--- config.mk ---
export PLATFORM = ihp-sg13g2
export DESIGN_NAME = ped_walk_ctrl
export DESIGN_NICKNAME = d
export VERILOG_FILES = /design/src/rtl/ped_walk_ctrl.sv
export SDC_FILE = /design/constraint.sdc
export NUM_CORES = 1
export LEC_CHECK = 0
export BUFFER_PORTS_ARGS = -buffer_cell sg13g2_buf_2
export CORE_AREA = 18 18 81 84
export DETAILED_ROUTE_END_ITERATION = 10
export DIE_AREA = 0 0 99 102
export PLACE_DENSITY_LB_ADDON = 0.05
export SLEW_MARGIN = 20
export SYNTH_ARGS = -nofsm -noshare
export SYNTH_HDL_FRONTEND = slang
export SYNTH_SLANG_ARGS = --single-unit
--- constraint.sdc ---
create_clock -name clk -period 1.5 [get_ports clk]
set_input_delay 0.075 -clock clk [delete_from_list [all_inputs] [get_ports clk]]
set_output_delay 0.075 -clock clk [all_outputs]
set_load 0.005 [all_outputs]
--- src/rtl/ped_walk_ctrl.sv ---
// Pedestrian crossing controller slaved to the vehicle light sequence.
// Accepts a debounced push-button request, grants WALK only on a fresh
// red onset, flashes DONT_WALK during clearance and latches illegal codes.
//
// state      | meaning
// -----------+------------------------------------------------------------
// S_IDLE     | no request being served, DONT_WALK steady
// S_WAIT_RED | request latched, waiting for the next red onset
// S_WALK     | WALK lamp on for WALK_TIME cycles
// S_CLEAR    | DONT_WALK flashing, countdown CLEAR_TIME..1
// S_FAULT    | two consecutive illegal light codes seen; left only by rst
module ped_walk_ctrl #(
  parameter int DEBOUNCE_CYC = 4,
  parameter int WALK_TIME    = 6,
  parameter int CLEAR_TIME   = 3,
  parameter int FLASH_DIV    = 1
) (
  input  logic       clk,
  input  logic       rst,
  input  logic [2:0] light_in,
  input  logic       btn,
  output logic       walk,
  output logic       dont_walk,
  output logic [3:0] countdown,
  output logic       req_pending,
  output logic       fault
);

  localparam int TW = $clog2(WALK_TIME + CLEAR_TIME + 1);
  localparam int DW = $clog2(DEBOUNCE_CYC + 1);
  localparam int FW = (FLASH_DIV > 1) ? $clog2(FLASH_DIV) : 1;

  localparam logic [2:0] LT_RED    = 3'b100;
  localparam logic [2:0] LT_GREEN  = 3'b010;
  localparam logic [2:0] LT_YELLOW = 3'b001;

  typedef enum logic [2:0] {
    S_IDLE     = 3'd0,
    S_WAIT_RED = 3'd1,
    S_WALK     = 3'd2,
    S_CLEAR    = 3'd3,
    S_FAULT    = 3'd4
  } state_t;

  state_t          state_q, state_d;
  logic [TW-1:0]   timer_q, timer_d;
  logic [FW-1:0]   flash_q, flash_d;
  logic            sync1_q, sync1_d;
  logic            sync2_q, sync2_d;
  logic [DW-1:0]   deb_cnt_q, deb_cnt_d;
  logic            deb_q, deb_d;
  logic            deb_prev_q, deb_prev_d;
  logic [2:0]      prev_light_q, prev_light_d;
  logic            illegal_q, illegal_d;
  logic            walk_q, walk_d;
  logic            dont_walk_q, dont_walk_d;
  logic [3:0]      countdown_q, countdown_d;
  logic            req_q, req_d;
  logic            fault_q, fault_d;

  logic is_red, illegal, red_onset, deb_rise, entering;

  assign is_red    = (light_in == LT_RED);
  assign illegal   = (light_in != LT_RED) && (light_in != LT_GREEN) && (light_in != LT_YELLOW);
  assign red_onset = is_red && (prev_light_q != LT_RED);
  assign deb_rise  = deb_q && !deb_prev_q;
  assign entering  = (state_d != state_q);

  // Button synchronizer/debouncer and light-code history.
  always_comb begin
    sync1_d      = btn;
    sync2_d      = sync1_q;
    deb_cnt_d    = '0;
    deb_d        = 1'b0;
    if (sync2_q) begin
      deb_cnt_d = (deb_cnt_q == DW'(DEBOUNCE_CYC)) ? deb_cnt_q : deb_cnt_q + DW'(1);
      deb_d     = (deb_cnt_d == DW'(DEBOUNCE_CYC));
    end
    deb_prev_d   = deb_q;
    prev_light_d = light_in;
    illegal_d    = illegal;
  end

  // Next-state selection, timers and registered lamp outputs.
  always_comb begin
    state_d = state_q;
    if (state_q != S_FAULT && illegal && illegal_q) begin
      state_d = S_FAULT;
    end else begin
      case (state_q)
        S_IDLE:     if (req_q) state_d = S_WAIT_RED;
        S_WAIT_RED: if (red_onset) state_d = S_WALK;
        S_WALK: begin
          if (!is_red)                 state_d = S_IDLE;
          else if (timer_q == TW'(1))  state_d = S_CLEAR;
        end
        S_CLEAR: begin
          if (!is_red || timer_q == TW'(1)) state_d = S_IDLE;
        end
        S_FAULT:    state_d = S_FAULT;
        default:    state_d = S_IDLE;
      endcase
    end

    // Down-counter reloads on every state entry and parks at zero.
    timer_d = timer_q;
    if (entering) begin
      if (state_d == S_WALK)       timer_d = TW'(WALK_TIME);
      else if (state_d == S_CLEAR) timer_d = TW'(CLEAR_TIME);
      else                         timer_d = '0;
    end else if (timer_q != '0) begin
      timer_d = timer_q - TW'(1);
    end

    // Flash divider: lamp starts lit, toggles every FLASH_DIV cycles.
    flash_d = flash_q;
    if (state_d == S_CLEAR || state_d == S_FAULT) begin
      if (entering) begin
        dont_walk_d = 1'b1;
        flash_d     = FW'(FLASH_DIV - 1);
      end else if (flash_q == '0) begin
        dont_walk_d = !dont_walk_q;
        flash_d     = FW'(FLASH_DIV - 1);
      end else begin
        dont_walk_d = dont_walk_q;
        flash_d     = flash_q - FW'(1);
      end
    end else begin
      dont_walk_d = (state_d != S_WALK);
    end

    walk_d      = (state_d == S_WALK);
    countdown_d = (state_d == S_CLEAR) ? 4'(timer_d) : 4'd0;
    fault_d     = (state_d == S_FAULT);

    // A press arriving on the WALK-entry edge is kept rather than lost.
    if (state_d == S_FAULT)                 req_d = 1'b0;
    else if (deb_rise)                      req_d = 1'b1;
    else if (entering && state_d == S_WALK) req_d = 1'b0;
    else                                    req_d = req_q;
  end

  // All state held in flops with asynchronous reset to safe lamp values.
  always_ff @(posedge clk or posedge rst) begin
    if (rst) begin
      state_q      <= S_IDLE;
      timer_q      <= '0;
      flash_q      <= '0;
      sync1_q      <= 1'b0;
      sync2_q      <= 1'b0;
      deb_cnt_q    <= '0;
      deb_q        <= 1'b0;
      deb_prev_q   <= 1'b0;
      prev_light_q <= LT_RED;
      illegal_q    <= 1'b0;
      walk_q       <= 1'b0;
      dont_walk_q  <= 1'b1;
      countdown_q  <= 4'd0;
      req_q        <= 1'b0;
      fault_q      <= 1'b0;
    end else begin
      state_q      <= state_d;
      timer_q      <= timer_d;
      flash_q      <= flash_d;
      sync1_q      <= sync1_d;
      sync2_q      <= sync2_d;
      deb_cnt_q    <= deb_cnt_d;
      deb_q        <= deb_d;
      deb_prev_q   <= deb_prev_d;
      prev_light_q <= prev_light_d;
      illegal_q    <= illegal_d;
      walk_q       <= walk_d;
      dont_walk_q  <= dont_walk_d;
      countdown_q  <= countdown_d;
      req_q        <= req_d;
      fault_q      <= fault_d;
    end
  end

  assign walk        = walk_q;
  assign dont_walk   = dont_walk_q;
  assign countdown   = countdown_q;
  assign req_pending = req_q;
  assign fault       = fault_q;

endmodule

After elaboration in Yosys (flattened, before gate mapping)

Index checks and enable logic that the tools add are counted.

Bits in registers: 27
Input port bits: 6
Output and inout bits: 8
Word-level logic and storage cells: 75

Add/sub/neg operators: 3
Equal/unequal tests: 19
Muxes and demuxes: 23
Reduce and logical (&&, ||, !) cells: 15

Operators with widths:

| operator            | count |
|---|---|
| $mux 3              | 9 |
| $eq 3x3->1 const B  | 5 |
| $pmux 3 s5          | 1 |
| $eq 3x2->1 const B  | 4 |
| $mux 4              | 3 |
| $ne 3x3->1 const B  | 4 |
| $mux 1              | 9 |
| $logic_and 1x1->1   | 7 |
| $ne 3x2->1 const B  | 2 |
| $eq 4x1->1 const B  | 1 |
| $reduce_bool 4->1   | 1 |
| $sub 4x1->4 const B | 1 |
| $add 3x1->3 const B | 1 |
| $eq 3x1->1 const B  | 1 |
| $logic_not 1->1     | 3 |
| $logic_not 3->1     | 1 |
| $ne 3x1->1 const B  | 1 |
| $ne 3x3->1          | 1 |
| $reduce_bool 3->1   | 1 |
| $logic_or 1x1->1    | 2 |
| $mux 2              | 1 |
| $sub 1x1->1 const B | 1 |

Longest topological paths before layout

Gate-level depths: netlist (run 1).

Depth in word-level cells: 11
Gate-level depth with buffers: 7
Mapped depth without buffers: 6

Least setup slack after synthesis (run 1)

No wires, ideal clock.

Kind: reg-to-reg
Start point: register state_q[1]
End point: register dont_walk_q, in the netlist dont_walk
Library setup time: 0.138 ns
Data arrival time: 1.042 ns
Data required time: 1.362 ns
Path slack: 0.320 ns
Stages on the path, launching flop included: 8
Path buffers: 1
Period minus slack after synthesis: 1.180 ns
Path through: dfrbpq_1 > inv_1 > nor4_2 > a221oi_1 > nand2b_1 > or3_1 > buf_4 > a221oi_1

Cells in the longest elaborated chain, start to end: 7
Elaborated cells on any way between the ends: 23
Those cells by class: eq/ne (10); mux (9); reduce/logical (4)

RTL lines:

| item                                                  | line     | RTL |
|---|---|---|
| start, declared                                       | 45       | `state_t state_q, state_d;` |
| start signal, assigned                                | 162      | `state_q <= state_d;` |
| $mux 3 or $ne 3x3->1 (tied branches)                  | 95, 87   |  |
| $mux 3 or $logic_and 1x1->1 (tied branches)           | 94, 87   |  |
| $pmux 3 s5 or $logic_and 1x1->1 (tied branches)       | 90, 87   |  |
| $mux 3                                                | 87       | `if (state_q != S_FAULT && illegal && illegal_q) begin` |
| $eq 3x2->1 (tied with other cells)                    | 117      | `if (state_d == S_CLEAR \|\| state_d == S_FAULT) begin` |
| $logic_or 1x1->1 or $mux 1 (tied branches)            | 117, 118 |  |
| $ne 3x3->1 (no source line) or $mux 1 (tied branches) | --       |  |
| end signal, assigned                                  | 173      | `dont_walk_q <= dont_walk_d;` |
| end, declared                                         | 56       | `logic dont_walk_q, dont_walk_d;` |

Parallel ways exist; a longest one is shown, timed or not.
A chain may end at the register's enable or synchronous reset.

Worst setup path in the final report (run 1)

Ends and elaborated chain as after synthesis.

==> key figures, run 1 <==
STA
  – Minimum clock period: roughly 1300 ps
  – Post-Route Setup TNS: 0 ps
  – Pins over their fanout limit: 0
  – Slew Viols, Final: 0
  – Worst-Margin Slew: 366 ps
  – Final setup viols: 0
  – Tcrit/Tclk final: 88.9%
  – Final WS setup: roughly 170 ps
  – RSZ-0062 raised after global routing: false
  – Hold_ws: approximately 130 ps
  – Clock skew: between 10 and 15 ps
  – Final Hold Vio Count: 0
  – Rel. slew slack: between 80% and 90%
  – Maximum clock frequency: 750 MHz

GRT
  – Gr usage total: roughly 4.8%
  – GR Overflow Total: 0
  – Number of antenna violations at the first check in global routing: 0
  – Number of global-route vias before repair: about 880
  – First-pass GRT wire length: around 5300 µm
  – Largest net degree at the start of global routing: 9

Synthesis
  – Mapped Nets: 122
  – Most frequent cell after synthesis: dfrbpq_1
  – Synth cell types: 24
  – Largest area contributor in the netlist: dfrbpq_1
  – Dominant cells by area after synthesis: dfrbpq_1 59%, inv_1 3.7%, o21ai_1 3.5%, a221oi_1 2.8%, a21oi_1 2.6%
  – Synth top area share: roughly three fifths
  – FF+latch count, synth: 25
  – Syn_area_per_cell: about 18 µm²
  – Sequential share of the synthesized area: around three fifths
  – Top_reg_cell synth: dfrbpq_1
  – Top post-synthesis cells by count: 25 x dfrbpq_1, 14 x inv_1, 8 x o21ai_1, 7 x nand2_1, 7 x nor2_1
  – Synth Instances: around 120
  – Synthesized area: around 2100 µm²
  – Yosys warns: 1

Routing
  – Vias: between 800 and 900
  – DRT Wirelength: between 3000 and 4000 µm
  – Vias per Instance: slightly above 6
  – Final antenna-violating net count: 0
  – Drt initial violations: 60
  – DRT Metal2 WL: about 1800 µm
  – DRC viols: 0
  – Avg WL per Cell: approximately 21 µm
  – DR pass1 iterations: 4
  – WL Metal4: 78 µm
  – Metal3 wire len: approximately 1200 µm

Pwr
  – Leakage power: approximately 110 nW
  – PD cells: about 510 nW/µm²
  – Clock Power Share: approximately 18%
  – Combinational share of power: a little under 5%
  – Sequential cell fraction of total power: around 77%
  – Worst vdd ir: around 0.003 V
  – Int Pwr: slightly above 1 mW
  – Switching share of power: between 10% and 20%
  – Net load switching power: roughly 180 µW

CTS
  – Post-cts sizing count: 0
  – H-tree lvl count: 2
  – Clock buffer depth: 2
  – Total CTS buffers: 5
  – CTS Root Cell: buf_2
  – Clk slew on worst S/H paths: roughly 80 ps
  – Later-pin clock latency in the skew report: approximately 200 ps
  – Clock sinks: 25
  – CTS tree: built

Place
  – Post-DP HPWL: around 2300 µm
  – Placed Cells: about 130
  – Port bufs: 13
  – Gpl congestion: about 0.47
  – Pre-CTS WS: between 90 and 100 ps

Cells and area
  – Fill cells: 235
  – Multi-input gate area: roughly 760 µm²
  – Fin nets: 151
  – Fin cells: between 100 and 150
  – Layout cell share with drive strength beyond 1: ~15%
  – Area grow syn2layout: 13.2%
  – Register area: ~1200 µm²
  – Number of diodes: 0

Floorplan
  – Die Y: 102 µm
  – Core box area: around 4000 µm²
  – IO Pins: 14
  – Initial Util: 51.9%
  – Num rows: 17
  – DIE AREA: 10,100 µm²
  – Tap cells: 0
  – DIE WIDTH: around 99 µm

Worst hold path
  – Worst Hold Class: in2reg

Worst setup path
  – Arr. time, crit path: roughly 1400 ps
  – CP Class: reg2reg
  – Largest fanout on the critical path: 7
  – Critical Path RT: approximately 1600 ps
  – Setup crit start kind: flop
  – Crit. End Element: flop

Run status
  – Status: completed

Flow run
  – Number of max-cap violations: 0
[power groups by stage]
| stage | combinational [mW] | clock [mW] | sequential [mW] |
|---|---|---|---|
| 4_1_cts | 0.0561 | 0.220 | 0.919 |
| 3_3_place_gp | 0.0514 | 0 | 0.938 |
| 3_5_place_dp | 0.0531 | 0 | 0.938 |
| 6_report | 0.0583 | 0.210 | 0.921 |
| 5_1_grt | 0.0662 | 0.250 | 0.919 |
| 2_1_floorplan | 0.0331 | 0 | 0.936 |
[worst max-delay path, cell delays in order, from the launching register on]
cell	delay, ps
dfrbpq_1	250
inv_1	90
nor4_2	200
a221oi_1	160
nand2b_1	130
or3_1	220
a221oi_1	150
[cell usage in the layout, fill, tap and decap left out, types with 4 or more instances in the layout]
cell type / n
a21oi_1: 6
a221oi_1: 4
and2_1: 6
buf_1: 6
buf_2: 18
dfrbpq_1: 25
dlygate4sd3_1: 4
inv_1: 17
nand2_1: 7
nand3_1: 4
nor2_1: 7
nor2b_1: 4
nor3_1: 6
o21ai_1: 8
or2_1: 4
[per-stage QoR]
step | utilization, % | total power [mW] | instance area, µm²
after detailed placement | 55.3 | 0.991 | 2220
final | 58.7 | 1.19 | 2350
after global placement | 55.3 | 0.989 | 2220
after global routing | 58.7 | 1.24 | 2350
after CTS | 57.7 | 1.20 | 2310
after floorplan | - | 0.969 | 2080
[worst paths after layout]
path                       slack (ps)              endpoint            startpoint  cells past startpoint
min in group asynchronous         220       fault$_DFF_PP0_                   rst                      2
setup reg to reg                  170   dont_walk$_DFF_PP1_  state_q[1]$_DFF_PP0_                      6
max in group asynchronous         880  timer_q[2]$_DFF_PP0_                   rst                      4
hold reg to reg                   200     sync2_q$_DFF_PP0_     sync1_q$_DFF_PP0_                      0
hold / removal                    130   illegal_q$_DFF_PP0_           light_in[2]                      3
setup / recovery                  170   dont_walk$_DFF_PP1_  state_q[1]$_DFF_PP0_                      6
[kinds of logic after synthesis]
family / Yosys count / share of synthesized area [%]
XOR/XNOR: 4 / 2.79
buffers and inverters: 15 / 4.36
AO/OA/AOI/OAI: 21 / 10.5
AND/OR/NAND/NOR: 51 / 23.5
flip-flops: 25 / 58.9
[metal layers]
metal   up-vias  track usage [%]  part of all wire (%)
Metal5        -                0                     0
Metal3       20             7.13                    40
Metal2      388             12.6                    58
Metal4        0                0                   2.5
Metal1      477                -                     -
[timing repair]
item / CTS / global route
endpoints found under the setup margin: 0 / 1
setup buffers: 0 / 1
endpoints found under the hold margin: 2 / 2
hold buffers: 2 / 2
[final cells by class]
class | instances | share of cell area, %
clock buffers | 5 | 1.93
inverters | 14 | 3.24
flip-flops and latches | 25 | 52.0
repair buffers | 23 | 9.64
multi-input cells | 76 | 32.5
clock inverters | 3 | 0.694
[registers in the layout (all words and copies together), names as in the netlist]
signal	count
countdown	4
timer_q	4
deb_cnt_q	3
prev_light_q	3
state_q	2
deb_prev_d	1
deb_prev_q	1
dont_walk	1
fault	1
illegal_q	1
req_pending	1
sync1_q	1
sync2_q	1
walk	1
Note: power is estimated with default switching activity, not from simulation.
==> run 2, diff against run 1 <==
- SETUP_SLACK_MARGIN: default -> 0.3
==> key figures, run 2 (synthesis gave the netlist of run 1 again) <==
Run status
  – Status: completed

Floorplan
  – Die Y: 102 µm
  – Tap cells: 0
  – Core box area: ~4000 µm²
  – Initial Util: ~52%
  – IO Pins: 14
  – DIE WIDTH: a little under 100 µm
  – Num rows: 17
  – DIE AREA: ~10,000 µm²

Routing
  – Vias per Instance: about 5.8
  – Avg WL per Cell: ~21 µm
  – DR pass1 iterations: 4
  – Drt initial violations: 99
  – Final antenna-violating net count: 0
  – DRT Wirelength: 3320 µm
  – Vias: just over 900
  – DRC viols: 0

Cells and area
  – Final instance area: roughly 2500 µm²
  – Layout cell share with drive strength beyond 1: roughly a quarter
  – Commonest cells after routing, fill and taps aside: 21 x buf_2, 19 x dfrbpq_1, 17 x buf_1, 15 x inv_1, 8 x o21ai_1
  – Area grow syn2layout: 20.7%
  – Most common cell after layout, fill and taps aside: buf_2
  – Number of diodes: 0
  – Fin nets: between 150 and 200
  – Fill cells: about 230

STA
  – Final WS setup: 302 ps
  – Tcrit/Tclk final: roughly 80%
  – Slew Viols, Final: 0
  – Rel. slew slack: 91.2%
  – Clock skew: approximately 8.6 ps
  – Final Hold Vio Count: 0
  – RSZ-0062 raised after global routing: true
  – Final setup viols: 0
  – Worst-Margin Slew: 222 ps
  – Pins over their fanout limit: 0
  – Minimum clock period: about 1200 ps
  – Post-Route Setup TNS: 0 ps
  – Maximum clock frequency: 835 MHz

Place
  – Pre-CTS WS: 94.8 ps
  – Area after DPL: around 2200 µm²
  – Gpl congestion: roughly 0.47
  – Port bufs: 13
  – Post-DP HPWL: 2350 µm

Worst setup path
  – Arr. time, crit path: about 1300 ps
  – Setup crit start kind: flop
  – CP Class: reg2reg
  – Largest fanout on the critical path: 7
  – Crit. End Element: flop
  – Critical Path RT: approximately 1600 ps

GRT
  – Number of global-route vias before repair: approximately 900
  – GR Overflow Total: 0
  – Number of antenna violations at the first check in global routing: 0
  – Largest net degree at the start of global routing: 9
  – First-pass GRT wire length: between 5000 and 6000 µm
  – Gr usage total: 4.94%

Pwr
  – PD cells: approximately 480 nW/µm²
  – Worst vdd ir: approximately 0.0024 V
  – Pwr Total: 1.19 mW
  – Leakage power: about 100 nW

CTS
  – Later-pin clock latency in the skew report: about 200 ps
  – Total CTS buffers: 5
  – CTS Root Cell: buf_2
  – CTS tree: built
  – Clock buffer depth: 2
  – Clk slew on worst S/H paths: around 70 ps
  – Clock sinks: 25
  – H-tree lvl count: 2

Worst hold path
  – Worst Hold Class: in2reg

Flow run
  – Number of max-cap violations: 0
[run 2: cell count changes in the layout (fill, tap and decap cells not counted), moves of 2 or more]
cell,before,now
buf_1,6,17
dfrbpq_1,25,19
dfrbpq_2,0,6
buf_2,18,21
inv_1,17,15
nor3_1,6,4
nor3_2,2,4
[run 2: final timing paths]
| kind | end | slack, ps | cells past startpoint | from |
|---|---|---|---|---|
| max | countdown[2]$_DFF_PP0_ | 300 | 7 | state_q[1]$_DFF_PP0_ |
| min | illegal_q$_DFF_PP0_ | 140 | 3 | light_in[2] |
| max reg2reg | countdown[2]$_DFF_PP0_ | 300 | 7 | state_q[1]$_DFF_PP0_ |
| min reg2reg | sync2_q$_DFF_PP0_ | 200 | 0 | sync1_q$_DFF_PP0_ |
| max in group asynchronous | countdown[2]$_DFF_PP0_ | 880 | 4 | rst |
| min in group asynchronous | fault$_DFF_PP0_ | 220 | 2 | rst |
[run 2: layout make-up]
| cell class | instances | area [µm²] | area share, % |
|---|---|---|---|
| inverters | 14 | 83.5 | 3.33 |
| clock inverters | 3 | 16.3 | 0.651 |
| repair buffers | 37 | 334 | 13.3 |
| multi-input cells | 76 | 795 | 31.7 |
| flip-flops and latches | 25 | 1240 | 49.2 |
| clock buffers | 5 | 45.4 | 1.81 |
[run 2: per-layer routing]
metal	global-route usage [%]	vias to the layer above	wire, µm	share of wire, %
Metal1	-	506	-	-
Metal2	13.1	397	1860	56
Metal3	7.28	28	1270	38
Metal4	0	0	188	5.7
Metal5	0	-	0	0
[run 2: what timing repair did]
action	in CTS	in global routing
setup endpoints to repair	9	10
pin swaps	5	12
gates resized for setup	6	10
hold buffers	2	2
setup buffers	6	9
endpoints found under the hold margin	2	2
[run 2: report_power, final]
group / switching [mW] / internal (mW) / total (mW)
clock: 0.133 / 0.0730 / 0.206
sequential: 0.00923 / 0.913 / 0.922
combinational: 0.0322 / 0.0322 / 0.0644
[run 2: critical path, cell delays in order (launching register included)]
cell,delay (ps)
dfrbpq_2,220
inv_4,30
nor4_2,170
a221oi_1,140
nand2b_1,120
or3_2,230
buf_1,90
nor3_2,60
[run 2: per-stage QoR]
stage / instances / hold WS (ps) / utilization, %
after CTS: 149 / 3.03 / 59.0
final: 160 / 136 / 62.6
after floorplan: 116 / 107 / -
after global routing: 160 / 95.9 / 62.6
after detailed placement: 133 / 167 / 55.3
after global placement: 133 / 167 / 55.3
==> run 3, diff against run 2 <==
- CORE_AREA: 18 18 81 84 -> default
- CORE_UTILIZATION: default -> 50
- DIE_AREA: 0 0 99 102 -> default
- clock period: 1.5 -> 1 ns (I/O delays scaled with it)
==> key figures, run 3 (synthesis gave the netlist of run 1 again) <==
Run status
  – Status: finished with violations
  – Failing checks: setup timing

Routing
  – Metal3 wire len: around 1300 µm
  – Avg WL per Cell: about 19 µm
  – Max layer used: Metal4
  – DRT Wirelength: between 3000 and 4000 µm
  – Drt initial violations: 86
  – DRC viols: 0
  – DRT Metal2 WL: around 2200 µm
  – Vias: roughly 1,100
  – Final antenna-violating net count: 0
  – DR pass1 iterations: 4
  – Vias per Instance: 5.53
  – WL Metal4: 201 µm

Worst hold path
  – Hold Path Sink: prev_light_q[2]$_DFF_PP1_
  – Worst Hold Class: in2reg
  – WHS Path Cells: 3
  – Min-delay src: light_in[2]

Floorplan
  – Die Y: roughly 99 µm
  – Initial Util: between 50 and 60%
  – DIE WIDTH: around 100 µm
  – DIE AREA: 9900 µm²
  – Tap cells: 0
  – Num rows: 16
  – Core box area: ~3900 µm²
  – IO Pins: 14

Place
  – Post-DP HPWL: 2700 µm
  – Placed Cells: ~170
  – Port bufs: 13
  – Gpl congestion: ~0.47

GRT
  – Largest net degree at the start of global routing: 9
  – Number of antenna violations at the first check in global routing: 0
  – First-pass GRT wire length: 6160 µm
  – Gr usage total: 5.93%
  – GR Overflow Total: 0
  – Number of global-route vias before repair: roughly 1,100

Cells and area
  – Most common cell after layout, fill and taps aside: buf_1
  – Area grow syn2layout: 34.2%
  – Register area: approximately 1200 µm²
  – Fin cells: 191
  – Fin nets: around 200
  – Fill cells: ~180
  – Commonest cells after routing, fill and taps aside: 43 x buf_1, 25 x buf_2, 21 x dfrbpq_1, 14 x inv_1, 8 x o21ai_1
  – Layout cell share with drive strength beyond 1: between 20% and 30%
  – Multi-input gate area: just over 800 µm²
  – Final Util: ~72%
  – Number of diodes: 0

STA
  – Clock skew: 4.44 ps
  – Final Hold Vio Count: 0
  – RSZ-0062 raised after global routing: true
  – Final setup viols: 12
  – Post-Route Setup TNS: -1730 ps
  – Pins over their fanout limit: 0
  – Tcrit/Tclk final: 120%
  – Final WS setup: -205 ps
  – Hold_ws: 53.9 ps
  – Maximum clock frequency: between 800 and 900 MHz
  – Minimum clock period: around 1200 ps
  – Slew Viols, Final: 0
  – Worst-Margin Slew: approximately 230 ps
  – Rel. slew slack: 90.9%

CTS
  – Clock sinks: 25
  – CTS tree: built
  – Total CTS buffers: 5
  – CTS Root Cell: buf_2
  – Later-pin clock latency in the skew report: around 200 ps
  – H-tree lvl count: 2
  – Clock buffer depth: 2
  – Clk slew on worst S/H paths: about 70 ps

Worst setup path
  – Largest fanout on the critical path: 7
  – Crit-path max cell delay: roughly 250 ps
  – Flop-to-flop setup slack: -200 ps
  – Crit. End Element: flop
  – Crit path buf inv count: 1
  – Arr. time, crit path: 1280 ps
  – Worst r2r dst: countdown[3]$_DFF_PP0_
  – CP top delay family: simple AND/OR/NAND/NOR gates
  – Setup crit start kind: flop
  – CP Class: reg2reg
  – FF-to-FF Start: fault$_DFF_PP0_
  – CP Cell Sequence: nor4_2 -> a221oi_1 -> nand2b_1 -> or3_2 -> buf_1 -> nor3_2
  – Reg2reg path depth: 6
  – Crit-path slowest cell: or3_2
  – Critical Path RT: ~1100 ps

Pwr
  – Leakage power: roughly 82 nW
  – Worst vdd ir: roughly 0.0062 V
  – PD cells: between 600 and 700 nW/µm²

Flow run
  – Number of max-cap violations: 0
## run 3: how the worst max path moves through the flow
stage	startpoint	endpoint	slack, ps	cells after the start
after floorplan	state_q[1]$_DFF_PP0_	dont_walk$_DFF_PP1_	-160	7
after global placement	light_in[0]	countdown[0]$_DFF_PP0_	-180	9
after detailed placement	light_in[0]	countdown[0]$_DFF_PP0_	-210	9
after CTS	timer_q[1]$_DFF_PP0_	dont_walk$_DFF_PP1_	-180	7
after global routing	fault$_DFF_PP0_	countdown[3]$_DFF_PP0_	-280	6
final	fault$_DFF_PP0_	countdown[3]$_DFF_PP0_	-200	6
## run 3: repair_timing
action                     4_1_cts  5_1_grt
setup buffers                    9        4
hold buffers                     3        0
hold endpoints to repair         3        0
setup endpoints to repair       15       15
pin swaps                       19        5
resized for setup               14        4
## run 3: routing by layer
| metal | vias up | track usage (%) |
|---|---|---|
| Metal1 | 568 | - |
| Metal2 | 459 | 16.6 |
| Metal3 | 30 | 7.71 |
| Metal4 | 0 | 0.606 |
| Metal5 | - | 0 |
## run 3: report_power, final
part           total (mW)  internal [mW]  switching [mW]
sequential           1.38           1.37          0.0141
combinational      0.0918         0.0438          0.0480
clock               0.311          0.109           0.201
total                1.79           1.52           0.263
## run 3: layout make-up
class | count | area share (%)
sequential | 25 | 44.1
multi-input combinational | 76 | 29.5
timing repair buffer | 68 | 21.1
inverter | 14 | 3.06
clock buffer | 5 | 1.63
clock inverter | 3 | 0.585
## run 3: metrics by stage
step	instance area [µm²]	power, mW	worst slack [ps]
after floorplan	2090	1.45	-157
after global placement	2500	1.49	-182
after detailed placement	2500	1.49	-213
after CTS	2740	1.80	-185
after global routing	2790	1.85	-284
final	2790	1.79	-205
## run 3: worst reg2reg max path: cells and delay by family (launching register included)
family / cells / stage delay [ps]
AND/OR/NAND/NOR: 4 / 640
flip-flops: 1 / 230
buffers and inverters: 1 / 90
AO/OA/AOI/OAI: 1 / 130
